File: config.mk
export PLATFORM = asap7
export DESIGN_NAME = regfile_scoreboard
export DESIGN_NICKNAME = d
export VERILOG_FILES = /design/src/rtl/regfile_scoreboard.sv
export SDC_FILE = /design/constraint.sdc
export NUM_CORES = 2
export LEC_CHECK = 0
export ABC_CLOCK_PERIOD_IN_PS = 2330
export BUFFER_PORTS_ARGS = -buffer_cell BUFx2_ASAP7_75t_R
export CAP_MARGIN = 15
export CORE_UTILIZATION = 57
export CORNER = BC
export DETAILED_ROUTE_END_ITERATION = 8
export MAX_ROUTING_LAYER = M5
export PLACE_DENSITY_LB_ADDON = 0.1
export SYNTH_ARGS = -nofsm -noshare
export SYNTH_HDL_FRONTEND = slang
export SYNTH_SLANG_ARGS = --single-unit
export TNS_END_PERCENT = 20
File: constraint.sdc
# times in ps, capacitances in fF
create_clock -name clk -period 2330 [get_ports clk]
set_input_delay 0 -clock clk [delete_from_list [all_inputs] [get_ports clk]]
set_output_delay 0 -clock clk [all_outputs]
set_load 1 [all_outputs]
File: src/rtl/regfile_scoreboard.sv
// Register file with one write port, two combinational read ports and a pending bit per register.
// Latency: reads are zero-latency (optional same-cycle write bypass); writes and pending bits update on falling clk.
// Backpressure: none; every write and issue strobe presented before a falling edge is taken on that edge.
module regfile_scoreboard #(
  parameter int  WIDTH    = 32,
  parameter int  DEPTH    = 32,
  parameter bit  ZERO_REG = 1'b1,
  parameter bit  BYPASS   = 1'b1,
  localparam int ADDR_W   = $clog2(DEPTH)
) (
  input  logic              clk,
  input  logic              reset,
  input  logic              wr_en,
  input  logic [ADDR_W-1:0] wr_addr,
  input  logic [WIDTH-1:0]  wr_data,
  input  logic              pend_set,
  input  logic [ADDR_W-1:0] pend_addr,
  input  logic [ADDR_W-1:0] rd_addr_a,
  input  logic [ADDR_W-1:0] rd_addr_b,
  output logic [WIDTH-1:0]  rd_data_a,
  output logic [WIDTH-1:0]  rd_data_b,
  output logic              rd_pend_a,
  output logic              rd_pend_b
);

  logic [WIDTH-1:0] regs [DEPTH];
  logic [DEPTH-1:0] pend;
  logic [DEPTH-1:0] pend_nxt;
  logic             wr_ok;
  logic             set_ok;
  logic             byp_ok;

  // With a hardwired zero register, strobes aimed at address 0 are simply dropped.
  assign wr_ok  = wr_en && !(ZERO_REG && (wr_addr == '0));
  assign set_ok = pend_set && !(ZERO_REG && (pend_addr == '0));
  assign byp_ok = BYPASS && wr_ok && !reset;

  // Clear first, then set: a new producer issued on the retiring edge keeps the register pending.
  always_comb begin
    pend_nxt = pend;
    if (wr_ok) pend_nxt[wr_addr] = 1'b0;
    if (set_ok) pend_nxt[pend_addr] = 1'b1;
  end

  always_ff @(negedge clk or posedge reset) begin
    if (reset) begin
      pend <= '0;
      for (int i = 0; i < DEPTH; i++) regs[i] <= '0;
    end else begin
      pend <= pend_nxt;
      if (wr_ok) regs[wr_addr] <= wr_data;
    end
  end

  always_comb begin
    rd_data_a = regs[rd_addr_a];
    rd_pend_a = pend[rd_addr_a];
    if (byp_ok && (wr_addr == rd_addr_a)) begin
      rd_data_a = wr_data;
      rd_pend_a = 1'b0;
    end
    if (ZERO_REG && (rd_addr_a == '0)) begin
      rd_data_a = '0;
      rd_pend_a = 1'b0;
    end
  end

  always_comb begin
    rd_data_b = regs[rd_addr_b];
    rd_pend_b = pend[rd_addr_b];
    if (byp_ok && (wr_addr == rd_addr_b)) begin
      rd_data_b = wr_data;
      rd_pend_b = 1'b0;
    end
    if (ZERO_REG && (rd_addr_b == '0)) begin
      rd_data_b = '0;
      rd_pend_b = 1'b0;
    end
  end

endmodule
==> results.ini <==
[yosys]
seq_area_frac_synth_pct = 40.5
synth.area.top_cells = DFFASRHQNx1 (40%), OA21x2 (12%), NAND2x1 (11%)
synth_warnings = 1
syn_inst = 7253
yosys.cell_types.count = 40
synth-async-reset-ratio_pct = 100
ys_ff_latch = 1023
yosys_most_used_dff = DFFASRHQNx1
yosysTopAreaCell = DFFASRHQNx1
post_synth.cell_area_avg_sq_um = 0.132
mappedNetlistArea_sq_um = 958
synth_largest_type_area_fraction_pct = 40.5

[worst_setup_path]
startpoint_of_the_worst_setup_timing_path = wr_addr[2]
cp-start-kind = input pin
arrival_worst_endpoint_ps = 413
timing.rr.start = regs[91]$_DFFE_NP0P_
crit_chain = BUFx2 > INVx1 > AND3x2 > BUFx6f > NAND2x2 > BUFx3 > NAND2x1 > OA21x2
critPathSlowestCell = AND3x2
worst_path_dominant_cell_family = simple AND/OR/NAND/NOR gates
slowest_stage_delay_cp_ps = 70
required_ps = 1241
critical_path_buf_inv_count = 4
number_of_cells_on_the_worst_reg_to_reg_path = 3
crit_type = input pin to flop
regToRegEndpoint = regs[91]$_DFFE_NP0P_
crit_path_end_kind = flop
r2r_setup_slack_ps = 2225
cp_num_cells = 8
critical_path.max_fanout = 31

[global_route]
total_gr_overflow = 0
grt_start_max_net_pins = 124
first_global_vias = 71700
globalRoute.busiestLayer = M2
grtUsagem4_pct = 10.7
use_m3_pct = 40.3
grt_first_pass_wirelength_um = 45500
m2_usage_pct = 44.8
grt.total_usage_pct = 26.8

[floorplan]
die-width_um = 43.0
overall_die_area_sq_um = 1850
floorplan.io_pins = 122
design.core.area_sq_um = 1670
initial_utilization_pct = 57.4
core.rowCount = 151
die_height_um = 43.0

[sta]
timing.slew.headroom_pct = 1.77
fin_worst_hold_slack_ps = 39.7
slew_violations = 0
timing.clock.skew_ps = 0
timing_hold_violations_final = 0
worst_pin_slew_ps = 314
finalSetupViolCount = 0
fin_setup_tns_ps = 0
rsz0062_at_grt = false

[placed_design]
dp_cells = 8148
place.detailed.hpwl_um = 19000
portBuffers = 121
place.gp.congestion = 0.705

[clocking]
clock_tree.htree_level_count = 2
postCtsHoldBufs = 0
clk_pin_slew_worst_paths_ps = 10
numCtsBuffers = 61
clk_latency_ps = 98
tritoncts_clock_tree = built
tritoncts_num_sinks = 1023
cts_setup_buffers = 0
clock-root-buffer = BUFx8
cts-root-to-sink-buffers = 3
cts_repair_resize_count = 0

[min_path]
hold-path-endpoint = pend[6]$_DFF_NP0_
timing.hold.worst.class = flop to flop
whs_path_depth = 1
hold_path.startpoint = pend[6]$_DFF_NP0_

[cells_and_area]
drive_gt1_share_pct = 29.4
final_cells = 9288
area_growth_syn_to_layout_pct = 10.2
antenna_cells_inserted = 0
num-nets-final = 8914
most_common_cell_after_layout_fill_and_taps_aside = INVx1
n_fill_cell = 9499
most-common-layout-cells = INVx1 (1,522), NAND2x1 (1,136), OA21x2 (1,085)

[flow_run]
maxCapViolations = 0

[drt]
drt_pass_1_iters = 5
route.final.wire_length_um = 32800
m3_length_um = 15400
drt-initial-drc-count = 2347
num_vias = 83400
vias_per_cell = 8.98
wl_m4_um = 7040
antenna_violating_nets_post_route = 0
detail_route.drc_violations = 0
wl_per_cell_um = 3.54
m2_length_um = 9150

[power]
power_leakage_nw = 557
internal_power_mw = 1.65
power.switching_mw = 0.913
seqPwrFrac_pct = 36.1
combPwrFrac_pct = 28.1
powerDensity_nw_per_um2 = 2430
power_frac_clock_pct = 35.7
p_sw_share_pct = 35.6
vdd.ir_drop.worst_v = 0.00121

[run_status]
outcome = finished, final reports clean

-- worst reg2reg max path, delay by kind of cell (launching register included) --
kind	cells	stage delay (ps)
flops	1	41
buf+inv	1	15
compound gates	2	36
-- logic make-up after synthesis --
| family | after synthesis | synth area share (%) |
|---|---|---|
| buffers and inverters | 1246 | 8.14 |
| AND/OR/NAND/NOR | 2158 | 19.8 |
| other | 1 | 0.00456 |
| flip-flops | 1023 | 40.5 |
| XOR/XNOR | 10 | 0.167 |
| AO/OA/AOI/OAI | 2815 | 31.4 |
-- sequential cells by signal, indices dropped and copies added (netlist names) --
register / cells
pend: 31
regs: 992
-- power groups by stage --
| stage | Clock, mW | Combinational (mW) | Sequential, mW |
|---|---|---|---|
| 3_3_place_gp | 0.131 | 0.700 | 0.931 |
| 3_5_place_dp | 0.131 | 0.706 | 0.932 |
| 6_report | 0.917 | 0.722 | 0.927 |
| 4_1_cts | 0.906 | 0.709 | 0.925 |
| 5_1_grt | 0.965 | 0.743 | 0.933 |
| 2_1_floorplan | 0.131 | 0.631 | 0.954 |
-- metrics by stage --
step | power (mW) | instance area (sq um) | setup WS (ps) | utilization [%]
3_3_place_gp | 1.76 | 981 | 789 | 58.8
4_1_cts | 2.54 | 1060 | 826 | 63.3
2_1_floorplan | 1.72 | 1000 | 170 | -
6_report | 2.57 | 1060 | 828 | 63.3
3_5_place_dp | 1.77 | 981 | 785 | 58.8
5_1_grt | 2.64 | 1060 | 829 | 63.3
-- synthesized netlist by cell type (36+ instances only) --
| cell | n |
|---|---|
| NAND2x1 | 1155 |
| OA211x2 | 545 |
| AOI211x1 | 37 |
| OA21x2 | 1085 |
| DFFASRHQNx1 | 1023 |
| AO21x1 | 807 |
| NOR2x1 | 58 |
| AOI22x1 | 74 |
| AND2x2 | 425 |
| AO222x2 | 43 |
| OR3x1 | 307 |
| INVx1 | 496 |
| BUFx2 | 668 |
| AND3x1 | 57 |
| OR4x1 | 36 |
| BUFx3 | 66 |
| AO221x1 | 47 |
| OR2x2 | 99 |
| AO32x1 | 71 |
-- layout make-up --
type | count | area (sq um) | share of cell area (%)
inverter | 499 | 22.1 | 2.09
clock inverter | 1047 | 46.5 | 4.40
tie | 1023 | 44.7 | 4.23
timing repair buffer | 244 | 22.2 | 2.10
clock buffer | 91 | 28.3 | 2.67
sequential | 1023 | 388 | 36.7
multi-input combinational | 4983 | 494 | 46.8
tap | 378 | 11.0 | 1.04
-- how the worst max path moves through the flow --
stage	to	slack [ps]
after CTS	rd_data_a[28]	826
after global placement	regs[56]$_DFFE_NP0P_	789
after detailed placement	regs[56]$_DFFE_NP0P_	785
after global routing	rd_data_a[28]	829
final	regs[166]$_DFFE_NP0P_	828
after floorplan	pend[10]$_DFF_NP0_	170
-- routing by layer --
| metal | vias to the layer above | share of wire (%) |
|---|---|---|
| M4 | 1184 | 21 |
| M6 | 0 | 0 |
| M2 | 45400 | 28 |
| M7 | - | 0 |
| M1 | 27200 | - |
| M3 | 9667 | 47 |
| M5 | 0 | 3.9 |
No activity file was read; power rests on OpenSTA's default activity.
